===== config.mk =====
export PLATFORM = asap7
export DESIGN_NAME = vga_sync_monitor_flat
export DESIGN_NICKNAME = d
export VERILOG_FILES = /design/src/rtl/vga_timing_pkg.sv /design/src/rtl/vga_sync_monitor_if.sv /design/src/rtl/vga_sync_edge.sv /design/src/rtl/vga_sync_monitor.sv /design/src/flat_wrapper.sv
export SDC_FILE = /design/constraint.sdc
export NUM_CORES = 1
export LEC_CHECK = 0
export CAP_MARGIN = 40
export CORE_ASPECT_RATIO = 2
export CORE_MARGIN = 2
export CORE_UTILIZATION = 57
export CORNER = BC
export DETAILED_ROUTE_END_ITERATION = 7
export DONT_BUFFER_PORTS = 1
export PLACE_DENSITY = 0.78
export SKIP_LAST_GASP = 1
export SLEW_MARGIN = 40
export SYNTH_ARGS = -nofsm -noshare
export SYNTH_HDL_FRONTEND = slang
export SYNTH_HIERARCHICAL = 1
export SYNTH_MINIMUM_KEEP_SIZE = 0
export SYNTH_SLANG_ARGS = --single-unit
export TNS_END_PERCENT = 1

===== constraint.sdc =====
# times in ps, capacitances in fF
create_clock -name clk -period 220 [get_ports clk]
set_input_delay 44 -clock clk [delete_from_list [all_inputs] [get_ports clk]]
set_output_delay 44 -clock clk [all_outputs]
set_load 2 [all_outputs]

===== src/rtl/vga_timing_pkg.sv =====
// rtl/vga_timing_pkg.sv - 640x480@60 timing constants, monitor FSM encoding, window helper
// Shared by the VGA sync driver and the sink-side monitor.
//   VGA_*          : 640x480@60 mode at a 50 MHz clock (clocks per line, lines per frame)
//   ST_*           : monitor FSM state encoding
//   sync_edge_t    : synchronized level plus single-cycle fall/rise pulses
//   in_window()    : half-open range test [lo, lo+len)
package vga_timing_pkg;

  localparam int VGA_H_TOTAL     = 1600;
  localparam int VGA_H_SYNC      = 192;
  localparam int VGA_H_BP        = 96;
  localparam int VGA_H_ACTIVE    = 1280;
  localparam int VGA_V_TOTAL     = 521;
  localparam int VGA_V_SYNC      = 2;
  localparam int VGA_V_BP        = 29;
  localparam int VGA_V_ACTIVE    = 480;
  localparam int VGA_LOCK_FRAMES = 2;

  localparam logic [1:0] ST_SEEK    = 2'd0;
  localparam logic [1:0] ST_MEASURE = 2'd1;
  localparam logic [1:0] ST_LOCKED  = 2'd2;

  typedef struct packed {
    logic level;
    logic fall;
    logic rise;
  } sync_edge_t;

  function automatic logic in_window(input int pos, input int lo, input int len);
    return (pos >= lo) && (pos < lo + len);
  endfunction

endpackage


===== src/rtl/vga_sync_monitor_if.sv =====
// rtl/vga_sync_monitor_if.sv - VGA sync link (HSYNC, VSYNC, RGB) between driver and monitor
// Signals:
//   VGA_HSYNC : horizontal sync, active-low
//   VGA_VSYNC : vertical sync, active-low
//   RGB       : 1-bit pixel data
// Modports: master = driver end, slave = monitor/sink end.
interface vga_sync_monitor_if;
  logic VGA_HSYNC;
  logic VGA_VSYNC;
  logic RGB;

  modport master (output VGA_HSYNC, VGA_VSYNC, RGB);
  modport slave  (input  VGA_HSYNC, VGA_VSYNC, RGB);
endinterface


===== src/rtl/vga_sync_edge.sv =====
// rtl/vga_sync_edge.sv - 2-flop synchronizer with fall/rise detection on the 2nd/3rd stage
// Ports:
//   clk      in  system clock
//   reset    in  synchronous, active-high; stages reset to 1 (sync idle high)
//   async_i  in  asynchronous active-low sync input
//   edge_o   out synchronized level (3rd stage) and one-cycle fall/rise pulses
module vga_sync_edge
  import vga_timing_pkg::*;
(
  input  logic       clk,
  input  logic       reset,
  input  logic       async_i,
  output sync_edge_t edge_o
);

  logic [2:0] sync_q;
  logic [2:0] sync_d;

  assign sync_d = {sync_q[1:0], async_i};

  always_ff @(posedge clk) begin
    if (reset) begin
      sync_q <= 3'b111;
    end else begin
      sync_q <= sync_d;
    end
  end

  assign edge_o.level = sync_q[2];
  assign edge_o.fall  = sync_q[2] & ~sync_q[1];
  assign edge_o.rise  = ~sync_q[2] & sync_q[1];

endmodule


===== src/rtl/vga_sync_monitor.sv =====
// rtl/vga_sync_monitor.sv - VGA sink-side sync checker: position recovery, timing checks, lock
// Ports:
//   clk, reset   : system clock, synchronous active-high reset
//   vga          : VGA link (slave end) - VGA_HSYNC, VGA_VSYNC, RGB
//   HCOUNT       : clocks since last HSYNC fall (saturating)
//   VCOUNT       : lines since last VSYNC fall (saturating)
//   LINE_CLKS    : last measured line length, clocks
//   FRAME_LINES  : last measured frame length, lines
//   ACTIVE       : inside the active window while locked
//   PIX_DATA     : synchronized RGB, forced 0 outside ACTIVE
//   LOCKED       : timing locked
//   TIMING_ERR   : sticky fault flag, cleared only by reset
module vga_sync_monitor
  import vga_timing_pkg::*;
#(
  parameter int H_TOTAL     = VGA_H_TOTAL,
  parameter int H_SYNC      = VGA_H_SYNC,
  parameter int H_BP        = VGA_H_BP,
  parameter int H_ACTIVE    = VGA_H_ACTIVE,
  parameter int V_TOTAL     = VGA_V_TOTAL,
  parameter int V_SYNC      = VGA_V_SYNC,
  parameter int V_BP        = VGA_V_BP,
  parameter int V_ACTIVE    = VGA_V_ACTIVE,
  parameter int LOCK_FRAMES = VGA_LOCK_FRAMES
) (
  input  logic                     clk,
  input  logic                     reset,
  vga_sync_monitor_if.slave        vga,
  output logic [10:0]              HCOUNT,
  output logic [9:0]               VCOUNT,
  output logic [10:0]              LINE_CLKS,
  output logic [9:0]               FRAME_LINES,
  output logic                     ACTIVE,
  output logic                     PIX_DATA,
  output logic                     LOCKED,
  output logic                     TIMING_ERR
);

  sync_edge_t hs;
  sync_edge_t vs;

  vga_sync_edge u_hsync (.clk(clk), .reset(reset), .async_i(vga.VGA_HSYNC), .edge_o(hs));
  vga_sync_edge u_vsync (.clk(clk), .reset(reset), .async_i(vga.VGA_VSYNC), .edge_o(vs));

  // Only the pulses of HSYNC are needed; its level is not.
  logic unused_hs_level;
  assign unused_hs_level = hs.level;

  logic [10:0] hcount_q, hcount_d, line_clks_q, line_clks_d;
  logic [9:0]  vcount_q, vcount_d, frame_lines_q, frame_lines_d;
  logic [11:0] wd_q, wd_d;       // unsaturated line position for the lost-sync watchdog
  logic [2:0]  vsw_q, vsw_d;     // HSYNC falls seen while VSYNC low
  logic [2:0]  rgb_q, rgb_d;     // same depth as the sync path so pixels line up with HCOUNT
  logic [1:0]  state_q, state_d;
  logic [2:0]  good_q, good_d;
  logic        terr_q, terr_d, active_q, active_d, pix_q, pix_d;
  logic [11:0] hcount_inc;
  logic [10:0] vcount_inc;
  logic        line_err, frame_err, any_err;

  assign hcount_inc = {1'b0, hcount_q} + 12'd1;
  assign vcount_inc = {1'b0, vcount_q} + 11'd1;
  assign rgb_d      = {rgb_q[1:0], vga.RGB};

  always_comb begin
    line_err  = (hs.fall && hcount_inc != 12'(H_TOTAL))
             || (hs.rise && hcount_inc != 12'(H_SYNC))
             || (!hs.fall && wd_q == 12'(2 * H_TOTAL - 1));
    frame_err = (vs.fall && vcount_inc != 11'(V_TOTAL))
             || (vs.rise && vsw_q != 3'(V_SYNC));
    any_err   = line_err || frame_err;

    hcount_d      = hcount_q;
    wd_d          = wd_q;
    line_clks_d   = line_clks_q;
    vcount_d      = vcount_q;
    frame_lines_d = frame_lines_q;
    vsw_d         = vsw_q;

    if (hs.fall) begin
      hcount_d    = '0;
      wd_d        = '0;
      line_clks_d = hcount_inc[10:0];
    end else begin
      if (hcount_q != '1) hcount_d = hcount_q + 11'd1;
      if (wd_q != '1)     wd_d     = wd_q + 12'd1;
    end

    // A VSYNC fall always marks a line start, so it counts as the first sync line.
    if (vs.fall) begin
      vcount_d      = '0;
      frame_lines_d = vcount_inc[9:0];
      vsw_d         = 3'd1;
    end else if (hs.fall) begin
      if (vcount_q != '1)              vcount_d = vcount_q + 10'd1;
      if (!vs.level && vsw_q != '1)    vsw_d    = vsw_q + 3'd1;
    end

    active_d = (state_q == ST_LOCKED)
            && in_window(int'(hcount_q), H_SYNC + H_BP, H_ACTIVE)
            && in_window(int'(vcount_q), V_SYNC + V_BP, V_ACTIVE);
    pix_d    = active_d & rgb_q[2];

    state_d = state_q;
    good_d  = good_q;
    terr_d  = terr_q;
    case (state_q)
      ST_SEEK: begin
        // The frame that starts here is only used to find the frame start.
        if (vs.fall) begin
          state_d = ST_MEASURE;
          good_d  = '0;
        end
      end
      ST_MEASURE: begin
        if (any_err) begin
          state_d = ST_SEEK;
          terr_d  = 1'b1;
        end else if (vs.fall) begin
          good_d = good_q + 3'd1;
          if (good_q + 3'd1 == 3'(LOCK_FRAMES)) state_d = ST_LOCKED;
        end
      end
      ST_LOCKED: begin
        if (any_err) begin
          state_d = ST_SEEK;
          terr_d  = 1'b1;
        end
      end
      default: state_d = ST_SEEK;
    endcase
  end

  always_ff @(posedge clk) begin
    if (reset) begin
      hcount_q      <= '0;
      wd_q          <= '0;
      line_clks_q   <= '0;
      vcount_q      <= '0;
      frame_lines_q <= '0;
      vsw_q         <= '0;
      rgb_q         <= '0;
      state_q       <= ST_SEEK;
      good_q        <= '0;
      terr_q        <= 1'b0;
      active_q      <= 1'b0;
      pix_q         <= 1'b0;
    end else begin
      hcount_q      <= hcount_d;
      wd_q          <= wd_d;
      line_clks_q   <= line_clks_d;
      vcount_q      <= vcount_d;
      frame_lines_q <= frame_lines_d;
      vsw_q         <= vsw_d;
      rgb_q         <= rgb_d;
      state_q       <= state_d;
      good_q        <= good_d;
      terr_q        <= terr_d;
      active_q      <= active_d;
      pix_q         <= pix_d;
    end
  end

  assign HCOUNT      = hcount_q;
  assign VCOUNT      = vcount_q;
  assign LINE_CLKS   = line_clks_q;
  assign FRAME_LINES = frame_lines_q;
  assign ACTIVE      = active_q;
  assign PIX_DATA    = pix_q;
  assign LOCKED      = (state_q == ST_LOCKED);
  assign TIMING_ERR  = terr_q;

endmodule

===== src/flat_wrapper.sv =====
// flat-port wrapper written by rule: the top's interface ports become plain ports
module vga_sync_monitor_flat import vga_timing_pkg::*;
#(
  parameter int H_TOTAL     = VGA_H_TOTAL,
  parameter int H_SYNC      = VGA_H_SYNC,
  parameter int H_BP        = VGA_H_BP,
  parameter int H_ACTIVE    = VGA_H_ACTIVE,
  parameter int V_TOTAL     = VGA_V_TOTAL,
  parameter int V_SYNC      = VGA_V_SYNC,
  parameter int V_BP        = VGA_V_BP,
  parameter int V_ACTIVE    = VGA_V_ACTIVE,
  parameter int LOCK_FRAMES = VGA_LOCK_FRAMES
)
  (clk, reset, HCOUNT, VCOUNT, LINE_CLKS, FRAME_LINES, ACTIVE, PIX_DATA, LOCKED, TIMING_ERR, vga_VGA_HSYNC, vga_VGA_VSYNC, vga_RGB);
  vga_sync_monitor_if vga_i ();
  input  logic clk;
  input  logic reset;
  output logic [10:0] HCOUNT;
  output logic [9:0] VCOUNT;
  output logic [10:0] LINE_CLKS;
  output logic [9:0] FRAME_LINES;
  output logic ACTIVE;
  output logic PIX_DATA;
  output logic LOCKED;
  output logic TIMING_ERR;
  input wire logic [$bits(vga_i.VGA_HSYNC)-1:0] vga_VGA_HSYNC;
  input wire logic [$bits(vga_i.VGA_VSYNC)-1:0] vga_VGA_VSYNC;
  input wire logic [$bits(vga_i.RGB)-1:0] vga_RGB;
  assign vga_i.VGA_HSYNC = vga_VGA_HSYNC;
  assign vga_i.VGA_VSYNC = vga_VGA_VSYNC;
  assign vga_i.RGB = vga_RGB;
  vga_sync_monitor #(.H_TOTAL(H_TOTAL), .H_SYNC(H_SYNC), .H_BP(H_BP), .H_ACTIVE(H_ACTIVE), .V_TOTAL(V_TOTAL), .V_SYNC(V_SYNC), .V_BP(V_BP), .V_ACTIVE(V_ACTIVE), .LOCK_FRAMES(LOCK_FRAMES)) u_core (.clk(clk), .reset(reset), .vga(vga_i), .HCOUNT(HCOUNT), .VCOUNT(VCOUNT), .LINE_CLKS(LINE_CLKS), .FRAME_LINES(FRAME_LINES), .ACTIVE(ACTIVE), .PIX_DATA(PIX_DATA), .LOCKED(LOCKED), .TIMING_ERR(TIMING_ERR));
endmodule

==> metrics, run 1 <==
status finished clean; Final Cycle Share 97.3%; Peak VDD IR 0.00678 V; die area 191 um^2; GRT Util Overall 6.51%; switching power total 0.256 mW; hpwl dp 786 um; commonest non-fill, non-tap cell in the layout DFFHQNx1; Rel. slew slack 76.1%; Antenna Nets Post-Route 0; Max Clock Skew 2.89 ps; nets@finish 448; Worst Hold Launch reset; Pint 0.891 mW; pwr/cell area 19100 nW/um^2; highest clock rate 4.67 GHz; Gate Count Post-Synth 414; total setup buffers inserted after CTS 0; CP Data Required Time 260 ps; Die Ht 17.6 um; sequential cell fraction of total power 46.3%; Post-Syn Area per Cell 0.128 um^2; H-tree depth 3; worst r2r src u_core/VCOUNT[3]; most frequent cells in the layout DFFHQNx1 (74), INVx1 (65), BUFx3 (38), OA211x2 (31), NAND2x1 (27); fillcell total 483; Critical Path Fanout Max 8; vias in the first global route 3393; total overflow reported by the global router 0; # placed instances 526; Final Hold Viols 0; cts bufs inserted 9; diodes inserted 0; clock sink count 74; initial DRC count 84; combinational fraction of design power 8.3%; Arr. time, crit path 254 ps; final setup violating endpoints 0; sw frac 22.3%; Area growth syn-to-layout 13.3%; hold slack 6.16 ps; DR vias 3524; area post-placement 57.1 um^2; first-pass GRT wire length 1550 um; worst skew pair latency 47 ps; CTS clk-pin slew, worst paths 18 ps; Max Cap Viol 0; drt total wl 1010 um; FP Rows 49; RSZ-0062 raised after global routing false; YS warnings 35; critical path class flop to flop; post-route cell area 60.1 um^2; critical path endpoint category flop; clock tree buffer depth 2; Wirelength per Cell 1.85 um; placer's final routability congestion estimate 0.581; Cell Area, Synth 53.1 um^2; Clk pwr share 45.4%; I/O pin count 51; max-slew violations 0; die width 10.8 um; clock root buffer BUFx4; CTS tree built; hold crit path type input port to flop; core area 89.3 um^2; Port Buffers 0; share of cells above drive strength 1 38.6%; Pleak 41.2 nW; Synthesized Nets 419; drc violations 0; Worst-Margin Slew 76.4 ps; pin count of the biggest net entering global routing 24; final cell count without fillers 546; crit path from u_core/VCOUNT[3]; Initial DRT Pass Iterations 4; detail-routed via count per cell 6.45; Starting Density 59.4%; crit path time final 214 ps; startpoint class of the critical path flop
[registers in the layout (all words and copies together), names as in the netlist]
| name | cells |
|---|---|
| u_core/ACTIVE | 1 |
| u_core/FRAME_LINES | 10 |
| u_core/HCOUNT | 11 |
| u_core/LINE_CLKS | 11 |
| u_core/PIX_DATA | 1 |
| u_core/TIMING_ERR | 1 |
| u_core/VCOUNT | 10 |
| u_core/good_q | 3 |
| u_core/rgb_q | 3 |
| u_core/state_q | 2 |
| u_core/u_hsync/sync_q | 3 |
| u_core/u_vsync/sync_q | 3 |
| u_core/vsw_q | 3 |
| u_core/wd_q | 12 |
[power by group through the flow]
| stage | registers, mW | clock network, mW | logic [mW] |
|---|---|---|---|
| floorplan | 0.552 | 0 | 0.0794 |
| global route | 0.531 | 0.536 | 0.0995 |
| detailed placement | 0.550 | 0 | 0.0923 |
| CTS | 0.531 | 0.522 | 0.0960 |
| finish | 0.531 | 0.520 | 0.0956 |
| global placement | 0.550 | 0 | 0.0916 |
[path summary, 6_finish.rpt]
check	cells after the start	endpoint	slack [ps]
worst max-delay path	6	u_core/good_q[2]	6
worst min register to register	1	u_core/u_vsync/sync_q[1]	32
worst min-delay path	2	u_core/wd_q[11]	6
worst max register to register	6	u_core/good_q[2]	6
[layout make-up]
class                      instances  area [um^2]  share of cell area, %
clock buffer                      14         2.58                   4.29
clock inverter                     2        0.175                  0.291
inverter                          68         3.08                   5.12
multi-input combinational        248         26.2                   43.6
sequential                        74         21.6                   35.9
tap                               98         2.86                   4.75
timing repair buffer              42         3.62                   6.02
[metrics by stage]
step | TNS, ps | utilization (%) | power, mW | worst slack, ps
CTS | 0 | 67.3 | 1.15 | 2.64
global route | 0 | 67.3 | 1.17 | 0.798
floorplan | -3.61 | - | 0.631 | -3.61
finish | 0 | 67.3 | 1.15 | 5.97
global placement | 0 | 63.9 | 0.641 | 1.11
detailed placement | -0.288 | 63.9 | 0.642 | -0.288
[timing repair]
action / 4_1_cts / 5_1_grt
hold buffers: 4 / 0
endpoints found under the hold margin: 13 / 0
setup endpoints to repair: 0 / 2
gates resized for setup: 0 / 1
[metal layers]
metal  GRT usage, %  wire length, um  part of all wire, %  vias up
M1                -                -                    -     1426
M7                0                0                    0        -
M4             2.67               73                  7.2       38
M5             2.06               38                  3.8        0
M3             15.7              578                   57      148
M6                0                0                    0        0
M2             10.7              318                   32     1912
[critical path: stages, from the launching register on]
cell and delay (ps):
DFFHQNx1 40, OR5x2 51, OR3x2 33, AOI21x1 16
AO211x2 25, OA211x2 21, AO32x2 21
Power figures use the tool's default switching activity.
==> run 2, diff against run 1 <==
--- a/config.mk
+++ b/config.mk
@@ -8,11 +8,11 @@
 export CAP_MARGIN = 40
 export CORE_ASPECT_RATIO = 2
 export CORE_MARGIN = 2
-export CORE_UTILIZATION = 57
+export CORE_UTILIZATION = 63
 export CORNER = BC
 export DETAILED_ROUTE_END_ITERATION = 7
 export DONT_BUFFER_PORTS = 1
-export PLACE_DENSITY = 0.78
+export PLACE_DENSITY = 0.81
 export SKIP_LAST_GASP = 1
 export SLEW_MARGIN = 40
 export SYNTH_ARGS = -nofsm -noshare
==> constraint.sdc (replaced) <==
# times in ps, capacitances in fF
create_clock -name clk -period 221 [get_ports clk]
set_input_delay 44.2 -clock clk [delete_from_list [all_inputs] [get_ports clk]]
set_output_delay 44.2 -clock clk [all_outputs]
set_load 2 [all_outputs]
==> run 2 against run 1 <==
Compared with the run above: clock skew fell by 0.25 ps; final cell count down 0.73%; critical path type unchanged; highest routed layer unchanged; maximum frequency is 1.3% higher; combinational power about the same; critical endpoint is now u_core/VCOUNT[8]; count of clock-buffer cells in the layout is 1 lower; hold slack worse by 1.2 ps.
==> metrics, run 2 (synthesis gave the netlist of run 1 again) <==
capture point of the critical path u_core/VCOUNT[8]; die width 10.5 um; clock sink count 74; CP Data Required Time 266 ps; Final Hold Viols 0; FF+latch area 21.6 um^2; I/O pin count 51; largest reg by FF count u_core/wd_q; critical path class flop to flop; hpwl dp 780 um; most frequent cells in the layout DFFHQNx1 (74), INVx1 (65), BUFx3 (37), OA211x2 (31), NAND2x1 (27); hold slack 4.99 ps; share of cells above drive strength 1 38.4%; Worst Reg-to-Reg Cells 7; total overflow reported by the global router 0; hold crit path type input port to flop; critical path endpoint category flop; DR vias 3544; nets@finish 448; Worst R2R Setup Slack 10 ps; clock root buffer BUFx4; # placed instances 522; Critical Path Fanout Max 8; crit path from u_core/VCOUNT[4]; worst r2r src u_core/VCOUNT[4]; Max Cap Viol 0; Initial DRT Pass Iterations 4; Port Buffers 0; post-CTS sizing 0; Pleak 40.1 nW; die area 178 um^2; Die Ht 17.0 um; Power Total 0.991 mW; initial DRC count 72; max reg flops 12; final setup violating endpoints 0; fillcell total 407; drc violations 0; H-tree depth 3; CTS clk-pin slew, worst paths 17 ps; core area 81.5 um^2; status finished clean; crit path cell chain OR5x1 > BUFx6f > OR2x4 > OR3x1 > XNOR2x1 > AO22x1 > AND2x2; pin count of the biggest net entering global routing 22; vias in the first global route 3422; startpoint class of the critical path flop; Arr. time, crit path 257 ps; drt total wl 988 um; final cell count without fillers 542; crit path time final 211 ps; placer's final routability congestion estimate 0.567; first-pass GRT wire length 1580 um; Wirelength per Cell 1.82 um; Worst-Margin Slew 55.8 ps; Area growth syn-to-layout 11.4%; Final Cycle Share 95.6%; GRT Util Overall 6.84%; Rel. slew slack 82.6%; clock tree buffer depth 2; Peak VDD IR 0.00431 V; Starting Density 65.1%; R2R Path End u_core/VCOUNT[8]; RSZ-0062 raised after global routing false; FP Rows 47; Antenna Nets Post-Route 0; CTS tree built; diodes inserted 0; commonest non-fill, non-tap cell in the layout DFFHQNx1; Multi-input gate area 26.2 um^2; Worst path slowest cell OR5x1; Max Clock Skew 2.64 ps; detail-routed via count per cell 6.54; cts bufs inserted 9; pwr/cell area 16800 nW/um^2; worst skew pair latency 47 ps; max-slew violations 0; CP peak stage delay 44 ps; highest clock rate 4.73 GHz
run 2: metrics by stage:
| step | TNS, ps | area, um^2 | worst slack, ps | util, % |
|---|---|---|---|---|
| final | 0 | 59.1 | 9.73 | 72.5 |
| after global routing | 0 | 59.1 | 4.17 | 72.5 |
| after CTS | 0 | 59.1 | 11.2 | 72.5 |
| after detailed placement | 0 | 57.0 | 6.63 | 69.9 |
| after global placement | 0 | 57.0 | 8.00 | 69.9 |
| after floorplan | -2.61 | 53.1 | -2.61 | - |
run 2: routing by layer:
metal	GRT usage, %	routed length (um)	up-vias
M1	-	-	1425
M2	11.5	314	1909
M3	16.1	550	164
M4	2.59	77	46
M5	2.69	47	0
M6	0	0	0
M7	0	0	-
run 2: area by class of cell:
class | count | share of cell area, %
sequential | 74 | 36.5
multi-input combinational | 248 | 44.3
tap | 94 | 4.64
inverter | 68 | 5.20
clock buffer | 13 | 2.74
timing repair buffer | 42 | 6.21
clock inverter | 3 | 0.370
run 2: critical path: cells and delay by family, from the launching register on:
kind / cells / cell delay (ps)
XOR/XNOR: 1 / 18
flip-flops: 1 / 40
AO/OA/AOI/OAI: 1 / 20
buffers and inverters: 1 / 20
AND/OR/NAND/NOR: 4 / 111
run 2: worst min-delay path by stage:
stage                                        start                  endpoint  slack (ps)  depth (start not counted)
final                                        reset           u_core/wd_q[11]           5                          2
after global routing                         reset           u_core/wd_q[11]           2                          2
after CTS                                    reset           u_core/wd_q[11]           4                          2
after detailed placement  u_core/u_hsync/sync_q[0]  u_core/u_hsync/sync_q[1]          31                          1
after global placement    u_core/u_vsync/sync_q[0]  u_core/u_vsync/sync_q[1]          31                          1
after floorplan           u_core/u_hsync/sync_q[0]  u_core/u_hsync/sync_q[1]          30                          1
run 2: where the power goes:
group	leakage, nW	switching [mW]	internal, mW
clock network	1.46	0.181	0.186
logic	26.7	0.0517	0.0437
registers	12.0	0.00895	0.520
total	40.1	0.242	0.750
run 2: repair_timing:
action                                  CTS  global route
hold buffers                              4             0
setup buffers                             0             0
endpoints found under the setup margin    0             0
endpoints found under the hold margin    13             0
==> run 3, diff against run 2 <==
--- a/config.mk
+++ b/config.mk
@@ -13,6 +13,7 @@
 export DETAILED_ROUTE_END_ITERATION = 7
 export DONT_BUFFER_PORTS = 1
 export PLACE_DENSITY = 0.81
+export RECOVER_POWER = 100
 export SKIP_LAST_GASP = 1
 export SLEW_MARGIN = 40
 export SYNTH_ARGS = -nofsm -noshare
==> run 3 against run 2 <==
Compared with the run above: first-iteration DRC count decreased by 6.9%; die area unchanged; final cell count did not move; setup slack lost 0.47 ps; power decreased by 0.21%; non-clock buffer count unchanged; largest power group unchanged; sequential share of layout area up 0.27 points; combinational power is 2.2% lower; critical endpoint is now u_core/good_q[2].
==> metrics, run 3 (synthesis gave the netlist of run 1 again) <==
post-CTS sizing 0; GRT Util Overall 6.84%; max-slew violations 0; commonest non-fill, non-tap cell in the layout DFFHQNx1; first-pass GRT wire length 1580 um; Pint 0.748 mW; max reg flops 12; capture point of the critical path u_core/good_q[2]; sequential cell fraction of total power 53.4%; I/O pin count 51; die area 178 um^2; die width 10.5 um; Arr. time, crit path 251 ps; quantity of hold-fixing buffers added after cts 4; crit path from u_core/HCOUNT[3]; Worst Reg-to-Reg Cells 7; Critical Path Fanout Max 10; crit path time final 212 ps; vias in the first global route 3422; total overflow reported by the global router 0; Starting Density 65.1%; largest reg by FF count u_core/wd_q; detail-routed via count per cell 6.57; area post-placement 57.0 um^2; sw frac 24.4%; pwr/cell area 16900 nW/um^2; Wirelength per Cell 1.83 um; diodes inserted 0; FP Rows 47; Final Hold Viols 0; initial DRC count 67; cts bufs inserted 9; Rel. slew slack 82.0%; RSZ-0062 raised after global routing false; Max Clock Skew 2.51 ps; Area growth syn-to-layout 10.6%; final setup violating endpoints 0; Final Cycle Share 95.8%; Max Cap Viol 0; Clk pwr share 37.2%; worst r2r src u_core/HCOUNT[3]; CTS clk-pin slew, worst paths 17 ps; hold crit path type input port to flop; pin count of the biggest net entering global routing 22; post-route cell area 58.7 um^2; Power Total 0.989 mW; critical path endpoint category flop; core area 81.5 um^2; drt total wl 993 um; share of cells above drive strength 1 38.4%; total setup buffers inserted after CTS 0; R2R Path End u_core/good_q[2]; CTS tree built; CP Data Required Time 260 ps; most frequent cells in the layout DFFHQNx1 (74), INVx1 (65), OA211x2 (31), BUFx2 (30), NAND2x1 (27); worst skew pair latency 46 ps; clock tree buffer depth 2; highest clock rate 4.72 GHz; DR vias 3559; placer's final routability congestion estimate 0.567; Worst-Margin Slew 57.7 ps; nets@finish 448; switching power total 0.242 mW; status finished clean; startpoint class of the critical path flop; clock root buffer BUFx4; combinational fraction of design power 9.4%; fillcell total 421; Peak VDD IR 0.00436 V; Worst R2R Setup Slack 9 ps; clock sink count 74; Die Ht 17.0 um; Port Buffers 0; drc violations 0; Antenna Nets Post-Route 0; hpwl dp 780 um; critical path class flop to flop; WHS Path Cells 2; Pleak 38.9 nW; Initial DRT Pass Iterations 4; H-tree depth 3
## run 3: changes by cell type in the layout (fill, tap and decap cells not counted)
cell and change:
BUFx2 +26, AND2x4 -1, BUFx3 -26, AND2x2 +1
## run 3: worst max-delay path, cell delays in order, from the launching register on
cell and delay, ps:
DFFHQNx1 40, OR4x1 31, BUFx2 26, OA211x2 27, AOI22x1 16, AO21x1 22
OA211x2 20, AO32x2 20
## run 3: how the worst min path moves through the flow
stage                             start                       end  slack [ps]
2_1_floorplan  u_core/u_hsync/sync_q[0]  u_core/u_hsync/sync_q[1]          30
3_3_place_gp   u_core/u_vsync/sync_q[0]  u_core/u_vsync/sync_q[1]          31
3_5_place_dp   u_core/u_hsync/sync_q[0]  u_core/u_hsync/sync_q[1]          31
4_1_cts                           reset           u_core/wd_q[11]           4
5_1_grt                           reset           u_core/wd_q[11]           2
6_report                          reset           u_core/wd_q[11]           5
## run 3: power groups by stage
stage	sequential [mW]	combinational [mW]	clock (mW)
after floorplan	0.549	0.0791	0
after global placement	0.547	0.0917	0
after detailed placement	0.547	0.0925	0
after CTS	0.529	0.0960	0.369
after global routing	0.528	0.0973	0.384
final	0.528	0.0934	0.368
## run 3: routing by layer
layer	wire (um)	part of all wire, %	global-route usage, %	vias up
M6	0	0	0	0
M1	-	-	-	1425
M4	79	8.0	2.59	48
M7	0	0	0	-
M2	315	32	11.5	1930
M3	550	55	16.1	156
M5	47	4.7	2.69	0
## run 3: layout make-up
| cell class | count | area (um^2) | share of cell area (%) |
|---|---|---|---|
| multi-input combinational | 248 | 26.2 | 44.6 |
| sequential | 74 | 21.6 | 36.8 |
| timing repair buffer | 42 | 3.30 | 5.61 |
| inverter | 68 | 3.08 | 5.24 |
| tap | 94 | 2.74 | 4.67 |
| clock buffer | 13 | 1.62 | 2.76 |
| clock inverter | 3 | 0.219 | 0.373 |
## run 3: metrics by stage
| step | setup WS [ps] | hold slack, ps | util, % | instances | setup TNS (ps) |
|---|---|---|---|---|---|
| floorplan | -2.61 | 30.4 | - | 414 | -2.61 |
| global placement | 8.00 | 31.0 | 69.9 | 522 | 0 |
| detailed placement | 6.63 | 31.1 | 69.9 | 522 | 0 |
| CTS | 11.2 | 3.85 | 72.5 | 542 | 0 |
| global route | 4.73 | 1.72 | 72.0 | 542 | 0 |
| finish | 9.26 | 5.00 | 72.0 | 542 | 0 |
